[config.mk]
export PLATFORM = ihp-sg13g2
export DESIGN_NAME = abus_master_sequencer
export DESIGN_NICKNAME = d
export VERILOG_FILES = /design/src/rtl/abus_pkg.sv /design/src/rtl/abus_cmd_fifo.sv /design/src/rtl/abus_master_sequencer.sv
export SDC_FILE = /design/constraint.sdc
export NUM_CORES = 1
export LEC_CHECK = 0
export BUFFER_PORTS_ARGS = -buffer_cell sg13g2_buf_2
export CAP_MARGIN = 20
export CORE_MARGIN = 24
export CORE_UTILIZATION = 50
export DETAILED_ROUTE_END_ITERATION = 8
export PLACE_DENSITY_LB_ADDON = 0.2
export SLEW_MARGIN = 25
export SYNTH_ARGS = -nofsm -noshare
export SYNTH_HDL_FRONTEND = slang
export SYNTH_HIERARCHICAL = 1
export SYNTH_SLANG_ARGS = --single-unit
[constraint.sdc]
create_clock -name abus_clk -period 2.5 [get_ports abus_clk]
set_input_delay 0.125 -clock abus_clk [delete_from_list [all_inputs] [get_ports abus_clk]]
set_output_delay 0.125 -clock abus_clk [all_outputs]
set_load 0.02 [all_outputs]
[src/rtl/abus_pkg.sv]
// Shared types for the ABUS master sequencer: command opcodes and sequencer FSM states.
package abus_pkg;

    typedef enum logic [1:0] {
        OP_READ  = 2'b00,
        OP_WRITE = 2'b01,
        OP_RMW   = 2'b10,
        OP_RSVD  = 2'b11
    } abus_op_t;

    typedef enum logic [2:0] {
        IDLE   = 3'd0,
        RD     = 3'd1,
        WR     = 3'd2,
        RMW_RD = 3'd3,
        RMW_WR = 3'd4,
        RESP   = 3'd5
    } abus_state_t;

endpackage

[src/rtl/abus_cmd_fifo.sv]
// Command FIFO: DEPTH entries (power of two), extra pointer MSB tells full from empty on wrap.
module abus_cmd_fifo #(
    parameter int WIDTH = 8,
    parameter int DEPTH = 4
) (
    input  logic             clk,
    input  logic             rst,
    input  logic             push,
    input  logic [WIDTH-1:0] push_data,
    input  logic             pop,
    output logic [WIDTH-1:0] pop_data,
    output logic             full,
    output logic             empty
);

    localparam int AW = $clog2(DEPTH);

    logic [WIDTH-1:0] mem [DEPTH];
    logic [AW:0]      wr_ptr;
    logic [AW:0]      rd_ptr;

    assign empty    = (wr_ptr == rd_ptr);
    assign full     = (wr_ptr[AW] != rd_ptr[AW]) && (wr_ptr[AW-1:0] == rd_ptr[AW-1:0]);
    assign pop_data = mem[rd_ptr[AW-1:0]];

    always_ff @(posedge clk or posedge rst) begin
        if (rst) begin
            wr_ptr <= '0;
            rd_ptr <= '0;
        end else begin
            if (push && !full)
                wr_ptr <= wr_ptr + 1'b1;
            if (pop && !empty)
                rd_ptr <= rd_ptr + 1'b1;
        end
    end

    // Storage needs no reset: an entry is only read after it has been written.
    always_ff @(posedge clk) begin
        if (push && !full)
            mem[wr_ptr[AW-1:0]] <= push_data;
    end

endmodule

[src/rtl/abus_master_sequencer.sv]
// ABUS master: queues read/write/RMW commands and runs them one at a time on the bus,
// with a per-strobe timeout. Handshake: a transfer happens on any rising edge where valid && ready.
module abus_master_sequencer #(
    parameter int ADDR_WIDTH = 16,
    parameter int DATA_WIDTH = 16,
    parameter int CMD_DEPTH  = 4,
    parameter int TIMEOUT    = 255
) (
    input  logic                  abus_clk,
    input  logic                  abus_rst,
    input  logic                  cmd_valid,
    output logic                  cmd_ready,
    input  logic [1:0]            cmd_op,
    input  logic [ADDR_WIDTH-1:0] cmd_addr,
    input  logic [DATA_WIDTH-1:0] cmd_wdata,
    input  logic [DATA_WIDTH-1:0] cmd_wmask,
    output logic                  rsp_valid,
    input  logic                  rsp_ready,
    output logic [DATA_WIDTH-1:0] rsp_rdata,
    output logic                  rsp_err,
    output logic                  rsp_timeout,
    output logic                  bus_write,
    output logic                  bus_read,
    output logic [ADDR_WIDTH-1:0] bus_address,
    output logic [DATA_WIDTH-1:0] bus_wdata,
    input  logic                  bus_done,
    input  logic                  bus_new_rdata,
    input  logic                  bus_err,
    input  logic [DATA_WIDTH-1:0] bus_rdata,
    output logic [2:0]            dbg_state
);
    import abus_pkg::*;

    localparam int FW = 2 + ADDR_WIDTH + 2 * DATA_WIDTH;
    localparam int CW = $clog2(TIMEOUT + 1);
    localparam logic [CW-1:0] CNT_LAST = CW'(TIMEOUT - 1);

    abus_state_t           state;
    logic                  rdy_en;
    logic [CW-1:0]         cnt;
    logic [DATA_WIDTH-1:0] wdata_q;
    logic [DATA_WIDTH-1:0] wmask_q;

    logic                  fifo_full;
    logic                  fifo_empty;
    logic                  fifo_pop;
    logic [FW-1:0]         fifo_dout;
    abus_op_t              head_op;
    logic [ADDR_WIDTH-1:0] head_addr;
    logic [DATA_WIDTH-1:0] head_wdata;
    logic [DATA_WIDTH-1:0] head_wmask;

    // rdy_en keeps cmd_ready low during reset and lets it rise on the first edge after release.
    assign cmd_ready = rdy_en && !fifo_full;
    assign fifo_pop  = (state == IDLE) && !fifo_empty;
    assign dbg_state = state;

    assign head_op    = abus_op_t'(fifo_dout[FW-1 -: 2]);
    assign head_addr  = fifo_dout[2*DATA_WIDTH +: ADDR_WIDTH];
    assign head_wdata = fifo_dout[DATA_WIDTH +: DATA_WIDTH];
    assign head_wmask = fifo_dout[0 +: DATA_WIDTH];

    abus_cmd_fifo #(.WIDTH(FW), .DEPTH(CMD_DEPTH)) u_cmd_fifo (
        .clk       (abus_clk),
        .rst       (abus_rst),
        .push      (cmd_valid && cmd_ready),
        .push_data ({cmd_op, cmd_addr, cmd_wdata, cmd_wmask}),
        .pop       (fifo_pop),
        .pop_data  (fifo_dout),
        .full      (fifo_full),
        .empty     (fifo_empty)
    );

    always_ff @(posedge abus_clk or posedge abus_rst) begin
        if (abus_rst) begin
            state       <= IDLE;
            rdy_en      <= 1'b0;
            cnt         <= '0;
            wdata_q     <= '0;
            wmask_q     <= '0;
            bus_read    <= 1'b0;
            bus_write   <= 1'b0;
            bus_address <= '0;
            bus_wdata   <= '0;
            rsp_valid   <= 1'b0;
            rsp_rdata   <= '0;
            rsp_err     <= 1'b0;
            rsp_timeout <= 1'b0;
        end else begin
            rdy_en <= 1'b1;
            case (state)
                IDLE: begin
                    if (!fifo_empty) begin
                        cnt         <= '0;
                        bus_address <= head_addr;
                        wdata_q     <= head_wdata;
                        wmask_q     <= head_wmask;
                        rsp_rdata   <= '0;
                        rsp_err     <= 1'b0;
                        rsp_timeout <= 1'b0;
                        case (head_op)
                            OP_READ:  begin bus_read <= 1'b1; state <= RD; end
                            OP_WRITE: begin bus_write <= 1'b1; bus_wdata <= head_wdata; state <= WR; end
                            OP_RMW:   begin bus_read <= 1'b1; state <= RMW_RD; end
                            default:  begin rsp_valid <= 1'b1; rsp_err <= 1'b1; state <= RESP; end
                        endcase
                    end
                end
                RD, RMW_RD: begin
                    // Error beats data; data beats a simultaneous timeout.
                    if (bus_err) begin
                        bus_read  <= 1'b0;
                        rsp_valid <= 1'b1;
                        rsp_err   <= 1'b1;
                        state     <= RESP;
                    end else if (bus_new_rdata) begin
                        bus_read  <= 1'b0;
                        rsp_rdata <= bus_rdata;
                        if (state == RMW_RD) begin
                            bus_write <= 1'b1;
                            bus_wdata <= (bus_rdata & ~wmask_q) | (wdata_q & wmask_q);
                            cnt       <= '0;
                            state     <= RMW_WR;
                        end else begin
                            rsp_valid <= 1'b1;
                            state     <= RESP;
                        end
                    end else if (cnt == CNT_LAST) begin
                        bus_read    <= 1'b0;
                        rsp_valid   <= 1'b1;
                        rsp_err     <= 1'b1;
                        rsp_timeout <= 1'b1;
                        state       <= RESP;
                    end else begin
                        cnt <= cnt + CW'(1);
                    end
                end
                WR, RMW_WR: begin
                    if (bus_err || bus_done) begin
                        bus_write <= 1'b0;
                        rsp_valid <= 1'b1;
                        rsp_err   <= bus_err;
                        state     <= RESP;
                    end else if (cnt == CNT_LAST) begin
                        bus_write   <= 1'b0;
                        rsp_valid   <= 1'b1;
                        rsp_err     <= 1'b1;
                        rsp_timeout <= 1'b1;
                        state       <= RESP;
                    end else begin
                        cnt <= cnt + CW'(1);
                    end
                end
                RESP: begin
                    if (rsp_ready) begin
                        rsp_valid <= 1'b0;
                        state     <= IDLE;
                    end
                end
                default: state <= IDLE;
            endcase
        end
    end

endmodule

==> results of run 1 <==
==> critical path, stage by stage (launching register included) <==
cell and delay (ns):
dfrbpq_1 0.23, buf_1 0.33, mux4_1 0.37, nand2b_1 0.16, o21ai_1 0.13, nand2b_1 0.28
buf_1 0.27, mux2_1 0.18
==> registers in the layout (all words and copies together) (netlist names) <==
| name | count |
|---|---|
| bus_address | 16 |
| bus_read | 1 |
| bus_wdata | 16 |
| bus_write | 1 |
| cnt | 8 |
| dbg_state | 3 |
| rdy_en | 1 |
| rsp_err | 1 |
| rsp_rdata | 16 |
| rsp_timeout | 1 |
| rsp_valid | 1 |
| u_cmd_fifo/mem | 200 |
| u_cmd_fifo/rd_ptr | 3 |
| u_cmd_fifo/wr_ptr | 3 |
| wdata_q | 16 |
| wmask_q | 16 |
==> layout by cell type (no fill, tap or decap) <==
master	synthesis	routed
a21oi_1	51	51
nor4_1	1	1
and2_1	5	5
nor2_1	38	38
mux4_1	50	50
a22oi_1	20	20
and3_1	1	1
nor2b_1	22	22
nor2_2	1	1
or2_1	3	3
buf_2	24	135
tiehi	2	201
nand2_1	18	18
buf_16	5	40
xor2_1	5	5
dfrbpq_1	303	303
mux2_1	264	264
nand3_1	5	5
buf_4	5	4
inv_1	28	29
a21o_1	2	2
a221oi_1	3	3
nand4_1	5	5
nand2b_1	13	13
nand3b_1	4	4
and4_1	1	1
buf_1	18	86
dlygate4sd3_1	0	14
o21ai_1	30	30
or3_1	3	3
buf_8	10	9
nor3_2	1	1
xnor2_1	4	4
nand2_2	1	1
==> metrics by stage <==
step	area, µm²	setup WS [ns]	hold WS (ns)	util
floorplan	26200	0.496	0.236	-
global placement	27300	0.426	0.282	0.558
detailed placement	27300	0.390	0.279	0.558
CTS	29500	0.385	0.00223	0.604
global route	29500	0.239	0.00389	0.605
finish	29500	0.417	0.0246	0.605
==> synthesized netlist by cell type (2+ instances only) <==
library cell,instances,area share
nand2_1,18,0.0053
nand4_1,5,0.0022
xnor2_1,4,0.0023
buf_8,10,0.0095
xor2_1,5,0.0029
tiehi,2,0.00059
nand3_1,5,0.0018
inv_1,28,0.0061
or2_1,3,0.0011
or3_1,3,0.0015
and2_1,5,0.0018
nor2b_1,22,0.0080
o21ai_1,30,0.011
buf_1,18,0.0053
mux4_1,50,0.077
nor2_1,38,0.011
a221oi_1,3,0.0018
buf_4,5,0.0029
a21oi_1,51,0.019
a22oi_1,20,0.0087
dfrbpq_1,303,0.60
nand3b_1,4,0.0020
a21o_1,2,0.0010
nand2b_1,13,0.0048
mux2_1,264,0.19
buf_2,24,0.0088
buf_16,5,0.0091
==> final cells by class <==
type,instances,area (µm²),share of cell area
clock buffer,49,2030,0.0686
clock inverter,1,5.44,0.000184
inverter,28,152,0.00516
multi-input combinational,551,8910,0.302
sequential,303,14800,0.503
tie,201,1460,0.0494
timing repair buffer,239,2140,0.0723
==> per-layer routing <==
metal,up-vias,share of wire
Metal1,4362,-
Metal2,3699,0.52
Metal3,70,0.48
Metal4,5,0.0081
Metal5,-,0.00051
==> power by group through the flow <==
stage,sequential [mW],combinational [mW],clock (mW)
after CTS,10.7,5.40,4.00
after floorplan,10.6,4.10,0
after detailed placement,10.7,5.36,0
after global placement,10.7,5.28,0
after global routing,10.8,5.82,4.17
final,10.6,5.33,3.95
==> timing repair <==
| item | 4_1_cts | 5_1_grt |
|---|---|---|
| setup buffers | 0 | 0 |
| endpoints found under the hold margin | 13 | 1 |
| hold buffers | 13 | 1 |
==> cells by family after synthesis <==
kind of cell              share of synthesized area
xor gates and xnor gates                    0.00527
other                                      0.000585
buffers and inverters                        0.0418
muxes                                         0.270
DFF                                           0.598
and+or+nand+nor                              0.0428
AOI/OAI and AO/OA                            0.0412
==> worst max-delay path by stage <==
stage               depth (start not counted)  slack, ns                    endpoint
global placement                            7       0.43   bus_wdata[12]$_DFFE_PP0P_
global route                                7       0.24    bus_wdata[2]$_DFFE_PP0P_
detailed placement                          7       0.39   bus_wdata[15]$_DFFE_PP0P_
finish                                      7       0.42   bus_wdata[15]$_DFFE_PP0P_
CTS                                         7       0.39    bus_wdata[3]$_DFFE_PP0P_
floorplan                                   1       0.50  bus_address[0]$_DFFE_PP0P_
==> flow_summary.json, run 1 <==
{
  "status": "finished clean",
  "fin_cells": 1372,
  "numClockSinks": 303,
  "metal3_wirelength_mm": 20.5,
  "leakage_nw": 1420,
  "metal3_usage": 0.133,
  "fillerInstances": 2346,
  "critPathKind": "reg -> reg",
  "post_cts_resized": 0,
  "cp-start-kind": "flip-flop",
  "seqPwrFrac": 0.534,
  "cts-root-buf": "buf_8",
  "start_util": 0.508,
  "worst_slew_pin_slew_ns": 0.464,
  "drtPass1Iterations": 4,
  "grtUsageTotal": 0.0772,
  "grt_pass1_wl_mm": 65.7,
  "postRouteAntennaNets": 0,
  "holdPathStages": 3,
  "htreeDepth": 3,
  "grt_max_degree": 9,
  "io_pins": 130,
  "core_mm2": 0.0488,
  "end_kind": "flip-flop",
  "internal-power_mw": 15.4,
  "max_slew_margin": 0.815,
  "ir_drop_v": 0.0101,
  "yosys_warnings": 4,
  "drive_gt1_frac": 0.139,
  "io_buffers": 129,
  "p_per_area_mw_per_mm2": 674,
  "overflow": 0,
  "maxSlewViolCount": 0,
  "crit_required_ns": 2.68,
  "dp.cells": 1308,
  "synthCells": 946,
  "cts_tree": "done",
  "p_total_mw": 19.9,
  "critPathMaxFanout": 8,
  "remaining_drc_errors": 0,
  "ys.flop_type": "dfrbpq_1",
  "n_tap_cell": 0,
  "rows": 58,
  "vias": 8136,
  "drv_cap": 0,
  "clkTransAtPathRegs_ns": 0.03,
  "critical_path_arrival_ns": 2.27,
  "fin_crit_sh": 0.833,
  "cp-startpoint": "u_cmd_fifo/rd_ptr[0]$_DFFE_PP0P_",
  "clock_latency_ns": 0.30,
  "wirelength_mm": 43.0,
  "finalHoldViolations": 0,
  "r2r_end": "bus_wdata[15]$_DFFE_PP0P_",
  "syn_to_final_growth_pct": 19.1,
  "netlist_area_mm2": 0.0248,
  "switchingPower_mw": 4.47,
  "holdCritPathClass": "in -> reg",
  "drv_fanout": 0,
  "synth.distinct_cells": 33,
  "switching_share": 0.225,
  "reg2reg_depth": 7,
  "via_per_inst": 5.93,
  "fmax_mhz": 480,
  "seq_area_frac_synth": 0.598,
  "grt_util_metal4": 0,
  "fin_setup_tns_ns": 0,
  "setup_viol_count_final": 0,
  "die_h_um": 271,
  "hold_start": "bus_rdata[1]",
  "route.layer.metal2.wl_mm": 22.2,
  "skew_ns": 0.00826,
  "grt_antenna_before_repair": 0,
  "nets": 1444,
  "p_clk_frac": 0.198,
  "clockBufferDepth": 3,
  "cts_buffers": 47,
  "rrSetupSlack_ns": 0.42,
  "drt_iter0_drc": 293,
  "routedWlPerCell_um": 31.4,
  "comb_power_share": 0.268,
  "layout_min_cycle_time_ns": 2.08,
  "grt_pass1_vias": 8997,
  "metal4_length_um": 349,
  "die_x_um": 271,
  "diodes": 0,
  "ys_seq_elements": 303,
  "place_hpwl_mm": 32.9,
  "avgSynthCellArea_um2": 26.2,
  "globalplace.congestion": 0.525,
  "hold_path_end": "rsp_rdata[1]$_DFFE_PP0P_",
  "top_usage_layer": "Metal2",
  "rsz0062_at_grt": "no",
  "r2r-start": "u_cmd_fifo/rd_ptr[0]$_DFFE_PP0P_",
  "grt.metal2_usage": 0.180,
  "die-area_mm2": 0.0733
}
(Power assumes the default switching activity.)
==> inputs of run 2 (changes only) <==
==> constraint.sdc (replaced) <==
create_clock -name abus_clk -period 2.1 [get_ports abus_clk]
set_input_delay 0.105 -clock abus_clk [delete_from_list [all_inputs] [get_ports abus_clk]]
set_output_delay 0.105 -clock abus_clk [all_outputs]
set_load 0.02 [all_outputs]
==> run 2 against run 1 <==
  * Fmax rose by 11%
  * Combinational power up 20%
  * Via count increased by 0.93%
  * Critical path depth grew 3
  * Die area did not move
  * Highest routed layer is now Metal4
  * Sequential power rose by 20%
  * Critical endpoint is now u_cmd_fifo/mem[2][30]$_DFFE_PP_
  * Global-route usage fell by 0.059 points
  * Clock skew is 0.0014 ns higher
  * First-iteration DRC count up 34%
==> flow_summary.json, run 2 (synthesis gave the netlist of run 1 again) <==
{
  "status": "finished clean",
  "fin_crit_sh": 0.895,
  "end_kind": "flip-flop",
  "via_per_inst": 5.82,
  "crit_chain": "xor2_1 > nor3_2 > nor2b_1 > and2_1 > nor2b_1 > nand2_1 > a21oi_1 > buf_1 > buf_2 > mux2_1",
  "numClockSinks": 303,
  "vias": 8212,
  "grtUsageTotal": 0.0767,
  "clkTransAtPathRegs_ns": 0.03,
  "largest_reg_flops": 200,
  "syn_to_final_growth_pct": 21.6,
  "grt.metal2_usage": 0.179,
  "layout_min_cycle_time_ns": 1.88,
  "critPathKind": "reg -> reg",
  "hold_start": "cmd_wmask[2]",
  "clock_latency_ns": 0.31,
  "metal3_usage": 0.132,
  "nets": 1482,
  "drive_gt1_frac": 0.147,
  "clockBufferDepth": 3,
  "maxSlewViolCount": 0,
  "ir_drop_v": 0.0153,
  "globalplace.congestion": 0.525,
  "p_per_area_mw_per_mm2": 788,
  "grt_pass1_vias": 9094,
  "cp-startpoint": "u_cmd_fifo/rd_ptr[0]$_DFFE_PP0P_",
  "die_x_um": 271,
  "p_clk_frac": 0.197,
  "die_h_um": 271,
  "cts_setup_buffers": 0,
  "mostFrequentLayoutCells": "303 x dfrbpq_1, 264 x mux2_1, 201 x tiehi",
  "post_cts_resized": 0,
  "grt_max_degree": 9,
  "fmax_mhz": 532,
  "routedWlPerCell_um": 30.3,
  "cp_slowest_stage_delay_ns": 0.27,
  "drv_fanout": 0,
  "top_usage_layer": "Metal2",
  "holdCritPathClass": "in -> reg",
  "core_mm2": 0.0488,
  "worst_path_dominant_cell_family": "simple AND/OR/NAND/NOR gates",
  "grt_antenna_before_repair": 0,
  "io_buffers": 129,
  "grt_util_metal4": 0.000177,
  "n_tap_cell": 0,
  "p_total_mw": 23.8,
  "drtPass1Iterations": 4,
  "holdPathStages": 2,
  "slowest_stage": "dfrbpq_1",
  "cts-root-buf": "buf_8",
  "path_common_cell": "nor2b_1",
  "place_hpwl_mm": 32.8,
  "skew_ns": 0.00967,
  "final_common_cell": "dfrbpq_1",
  "finalHoldViolations": 0,
  "critical_path_arrival_ns": 2.06,
  "cts_buffers": 47,
  "worst_slew_pin_slew_ns": 0.445,
  "postRouteAntennaNets": 0,
  "cp_num_buf_inv": 2,
  "overflow": 0,
  "seqPwrFrac": 0.534,
  "max_slew_margin": 0.822,
  "leakage_nw": 1400,
  "remaining_drc_errors": 0,
  "r2r_end": "u_cmd_fifo/mem[2][30]$_DFFE_PP_",
  "grt_pass1_wl_mm": 65.3,
  "wirelength_mm": 42.8,
  "crit_required_ns": 2.28,
  "die-area_mm2": 0.0733,
  "cp-start-kind": "flip-flop",
  "critPathMaxFanout": 8,
  "start_util": 0.508,
  "regArea_mm2": 0.0148,
  "rsz0062_at_grt": "no",
  "multiInputGateArea_mm2": 0.00891,
  "reg2reg_depth": 10,
  "htreeDepth": 3,
  "hold_path_end": "u_cmd_fifo/mem[2][2]$_DFFE_PP_",
  "diodes": 0,
  "drt_iter0_drc": 392,
  "switching_share": 0.224,
  "rows": 58,
  "switchingPower_mw": 5.33,
  "cts_tree": "done",
  "setup_viol_count_final": 0,
  "fin_setup_tns_ns": 0,
  "internal-power_mw": 18.4,
  "drv_cap": 0,
  "rrSetupSlack_ns": 0.22,
  "fillerInstances": 2283,
  "io_pins": 130,
  "comb_power_share": 0.269,
  "r2r-start": "u_cmd_fifo/rd_ptr[0]$_DFFE_PP0P_"
}
-- run 2: routing by layer --
metal | part of all wire | routed length, µm
Metal2 | 0.52 | 22100
Metal3 | 0.48 | 20400
Metal4 | 0.0052 | 222
Metal5 | 0 | 0
-- run 2: repair_timing --
item,CTS,global route
endpoints found under the hold margin,97,4
setup endpoints to repair,0,0
hold buffers,46,4
-- run 2: power groups by stage --
stage / Sequential (mW) / Clock, mW / Combinational [mW]
after CTS: 12.7 / 4.74 / 6.43
after global placement: 12.7 / 0 / 6.26
after global routing: 12.9 / 4.94 / 6.94
final: 12.7 / 4.69 / 6.39
after floorplan: 12.6 / 0 / 4.88
after detailed placement: 12.8 / 0 / 6.35
-- run 2: through the flow --
| stage | cell area (µm²) | instances | utilization | setup slack [ns] | hold slack [ns] |
|---|---|---|---|---|---|
| finish | 30200 | 1410 | 0.618 | 0.221 | 0.0224 |
| global route | 30200 | 1410 | 0.618 | 0.0574 | 0.0000620 |
| CTS | 30100 | 1406 | 0.616 | 0.210 | 0.000928 |
| detailed placement | 27300 | 1310 | 0.559 | 0.227 | 0.276 |
| global placement | 27300 | 1310 | 0.559 | 0.260 | 0.271 |
| floorplan | 26200 | 1145 | - | 0.116 | 0.216 |
-- run 2: worst max-delay path by stage --
stage	to	slack (ns)	depth (start not counted)
floorplan	bus_address[0]$_DFFE_PP0P_	0.12	1
global placement	bus_address[0]$_DFFE_PP0P_	0.26	5
detailed placement	bus_address[1]$_DFFE_PP0P_	0.23	5
CTS	u_cmd_fifo/mem[2][30]$_DFFE_PP_	0.21	10
global route	u_cmd_fifo/mem[2][27]$_DFFE_PP_	0.06	10
finish	u_cmd_fifo/mem[2][30]$_DFFE_PP_	0.22	10
-- run 2: layout make-up --
class	count	share of cell area
Sequential cell	303	0.492
Inverter	28	0.00505
Timing Repair Buffer	277	0.0917
Clock inverter	1	0.000180
Clock buffer	49	0.0672
Multi-Input combinational cell	551	0.295
Tie cell	201	0.0484
-- run 2: worst reg2reg max path: cells and delay by family, from the launching register on --
family	cells	stage delay (ns)
simple gates	5	0.54
buf+inv	2	0.46
mux	1	0.19
xor+xnor	1	0.21
flops	1	0.27
compound gates	1	0.09
==> inputs of run 3 (changes only) <==
--- a/config.mk
+++ b/config.mk
@@ -14,5 +14,4 @@
 export SLEW_MARGIN = 25
 export SYNTH_ARGS = -nofsm -noshare
 export SYNTH_HDL_FRONTEND = slang
-export SYNTH_HIERARCHICAL = 1
 export SYNTH_SLANG_ARGS = --single-unit
==> run 3 against run 2 <==
  * Sequential power about the same
  * Clock power is essentially flat
  * Synthesized area up 0.15%
  * Total power grew 1.1%
  * Non-clock buffer count grew 3
  * Cell area increased by 0.38%
  * Synthesized cell count grew 1.8%
  * Clock skew about the same
==> flow_summary.json, run 3 <==
{
  "n_tap_cell": 0,
  "via_per_inst": 6.01,
  "ys_seq_elements": 303,
  "die-area_mm2": 0.0734,
  "cts_tree": "done",
  "leakage_nw": 1400,
  "grt_util_metal4": 0,
  "postRouteAntennaNets": 0,
  "drive_gt1_frac": 0.136,
  "drv_fanout": 0,
  "final_common_cell": "dfrbpq_1",
  "regArea_mm2": 0.0148,
  "rrSetupSlack_ns": 0.34,
  "post_cts_resized": 0,
  "worst_slew_pin_slew_ns": 0.395,
  "fillerInstances": 2246,
  "fin_cells": 1419,
  "routedWlPerCell_um": 31.6,
  "seqPwrFrac": 0.531,
  "htreeDepth": 3,
  "status": "finished clean",
  "start_util": 0.509,
  "place_worst_setup_slack_ns": 0.338,
  "cts_buffers": 47,
  "max_slew_margin": 0.843,
  "metal3_usage": 0.141,
  "r2r_end": "bus_wdata[15]$_DFFE_PP0P_",
  "ys.flop_type": "dfrbpq_1",
  "core_mm2": 0.0488,
  "overflow": 0,
  "synth.area.top_cells": "dfrbpq_1 60%, mux2_1 20%, mux4_1 7.7%",
  "yosys-top-cells-count": "303 x dfrbpq_1, 267 x mux2_1, 65 x nand2_1",
  "end_kind": "flip-flop",
  "rows": 58,
  "skew_ns": 0.00921,
  "clkTransAtPathRegs_ns": 0.03,
  "cp-startpoint": "u_cmd_fifo.rd_ptr[0]$_DFFE_PP0P_",
  "yosysTopAreaCell": "dfrbpq_1",
  "reg2reg_depth": 6,
  "avgSynthCellArea_um2": 25.8,
  "fin_ws_ns": 0.338,
  "finalHoldViolations": 0,
  "fin_setup_tns_ns": 0,
  "rsz0062_at_grt": "no",
  "clockBufferDepth": 3,
  "multiInputGateArea_mm2": 0.00911,
  "numClockSinks": 303,
  "place_hpwl_mm": 34.3,
  "critPathKind": "reg -> reg",
  "critPathMaxFanout": 8,
  "mostFrequentLayoutCells": "303 x dfrbpq_1, 267 x mux2_1, 201 x tiehi",
  "setup.worst_path.end": "bus_wdata[15]$_DFFE_PP0P_",
  "cts-root-buf": "buf_8",
  "p_clk_frac": 0.196,
  "dp.cells": 1319,
  "maxSlewViolCount": 0,
  "switching_share": 0.228,
  "wirelength_mm": 44.9,
  "largest_reg_flops": 200,
  "drt_iter0_drc": 330,
  "synthCells": 963,
  "grt_pass1_vias": 9352,
  "remaining_drc_errors": 0,
  "synth.distinct_cells": 32,
  "grt_max_degree": 9,
  "diodes": 0,
  "layout_min_cycle_time_ns": 1.76,
  "seq_area_frac_synth": 0.598,
  "nets": 1491,
  "cp-start-kind": "flip-flop",
  "top_usage_layer": "Metal2",
  "internal-power_mw": 18.6,
  "r2r-start": "u_cmd_fifo.rd_ptr[0]$_DFFE_PP0P_",
  "die_x_um": 271,
  "p_per_area_mw_per_mm2": 794,
  "drtPass1Iterations": 4,
  "comb_power_share": 0.272,
  "grt_pass1_wl_mm": 68.5,
  "drv_cap": 0,
  "yosys_warnings": 1,
  "syn_to_final_growth_pct": 21.9,
  "setup_viol_count_final": 0,
  "cts_hold_buf": 45,
  "clock_latency_ns": 0.31,
  "grt_antenna_before_repair": 0,
  "fmax_mhz": 567,
  "grt.metal2_usage": 0.185,
  "vias": 8526,
  "die_h_um": 271,
  "fin_crit_sh": 0.839,
  "grtUsageTotal": 0.0805,
  "globalplace.congestion": 0.519,
  "io_pins": 130,
  "switchingPower_mw": 5.47,
  "crit_required_ns": 2.29,
  "ir_drop_v": 0.0103,
  "cts_setup_buffers": 0,
  "critical_path_arrival_ns": 1.95,
  "yosys.area.top_type_share": 0.598,
  "io_buffers": 129,
  "yosys.cell_count.top_type": "dfrbpq_1",
  "netlist_area_mm2": 0.0248,
  "holdCritPathClass": "in -> reg"
}
run 3: worst min-delay path by stage:
stage	startpoint	slack, ns	to	cells after the start
after floorplan	bus_rdata[0]	0.21	rsp_rdata[0]$_DFFE_PP0P_	2
after global placement	rsp_rdata[15]$_DFFE_PP0P_	0.27	rsp_rdata[15]$_DFFE_PP0P_	2
after detailed placement	bus_read$_DFFE_PP0P_	0.28	bus_read$_DFFE_PP0P_	2
after CTS	cmd_wdata[5]	0.0001	u_cmd_fifo.mem[1][21]$_DFFE_PP_	2
after global routing	cmd_wdata[0]	0.00009	u_cmd_fifo.mem[1][16]$_DFFE_PP_	2
final	cmd_wdata[12]	0.02	u_cmd_fifo.mem[1][28]$_DFFE_PP_	2
run 3: worst max-delay path, cell delays in order (launching register included):
cell and delay [ns]:
dfrbpq_1 0.31, xnor2_1 0.20, nand3_1 0.21, a22oi_1 0.15
nand2b_1 0.26, buf_1 0.28, mux2_1 0.22
run 3: cell families (layout without fill, tap and decap cells):
family | after synthesis | in the layout | share of synthesized area
muxes | 317 | 317 | 0.272
DFF | 303 | 303 | 0.598
and+or+nand+nor | 168 | 168 | 0.0587
buffers and inverters | 86 | 342 | 0.0356
AOI/OAI and AO/OA | 76 | 76 | 0.0292
xor gates and xnor gates | 12 | 12 | 0.00701
other | 1 | 201 | 0.000292
run 3: cell type report:
class | count | area share
clock buffers | 49 | 0.0669
clock inverters | 1 | 0.000180
inverters | 12 | 0.00216
multi-input cells | 573 | 0.301
flip-flops and latches | 303 | 0.490
tie cells | 201 | 0.0482
repair buffers | 280 | 0.0915
run 3: metal layers:
layer   vias to the layer above  wire (µm)
Metal4                        2        302
Metal2                     3973      22900
Metal3                       78      21600
Metal5                        -          7
Metal1                     4473          -
run 3: per-stage QoR:
step                cell area, µm²   util  hold WS, ns  power (mW)
global route                 30300  0.620    0.0000872        25.1
floorplan                    26300      -        0.210        17.7
global placement             27400  0.562        0.270        19.2
detailed placement           27400  0.562        0.276        19.4
finish                       30300  0.620       0.0212        24.0
CTS                          30200  0.618     0.000108        24.1
run 3: power by group through the flow:
| stage | clock (mW) | combinational, mW | sequential (mW) |
|---|---|---|---|
| finish | 4.72 | 6.55 | 12.8 |
| CTS | 4.74 | 6.61 | 12.8 |
| floorplan | 0 | 5.03 | 12.7 |
| global route | 4.95 | 7.14 | 13.0 |
| detailed placement | 0 | 6.52 | 12.8 |
| global placement | 0 | 6.38 | 12.8 |
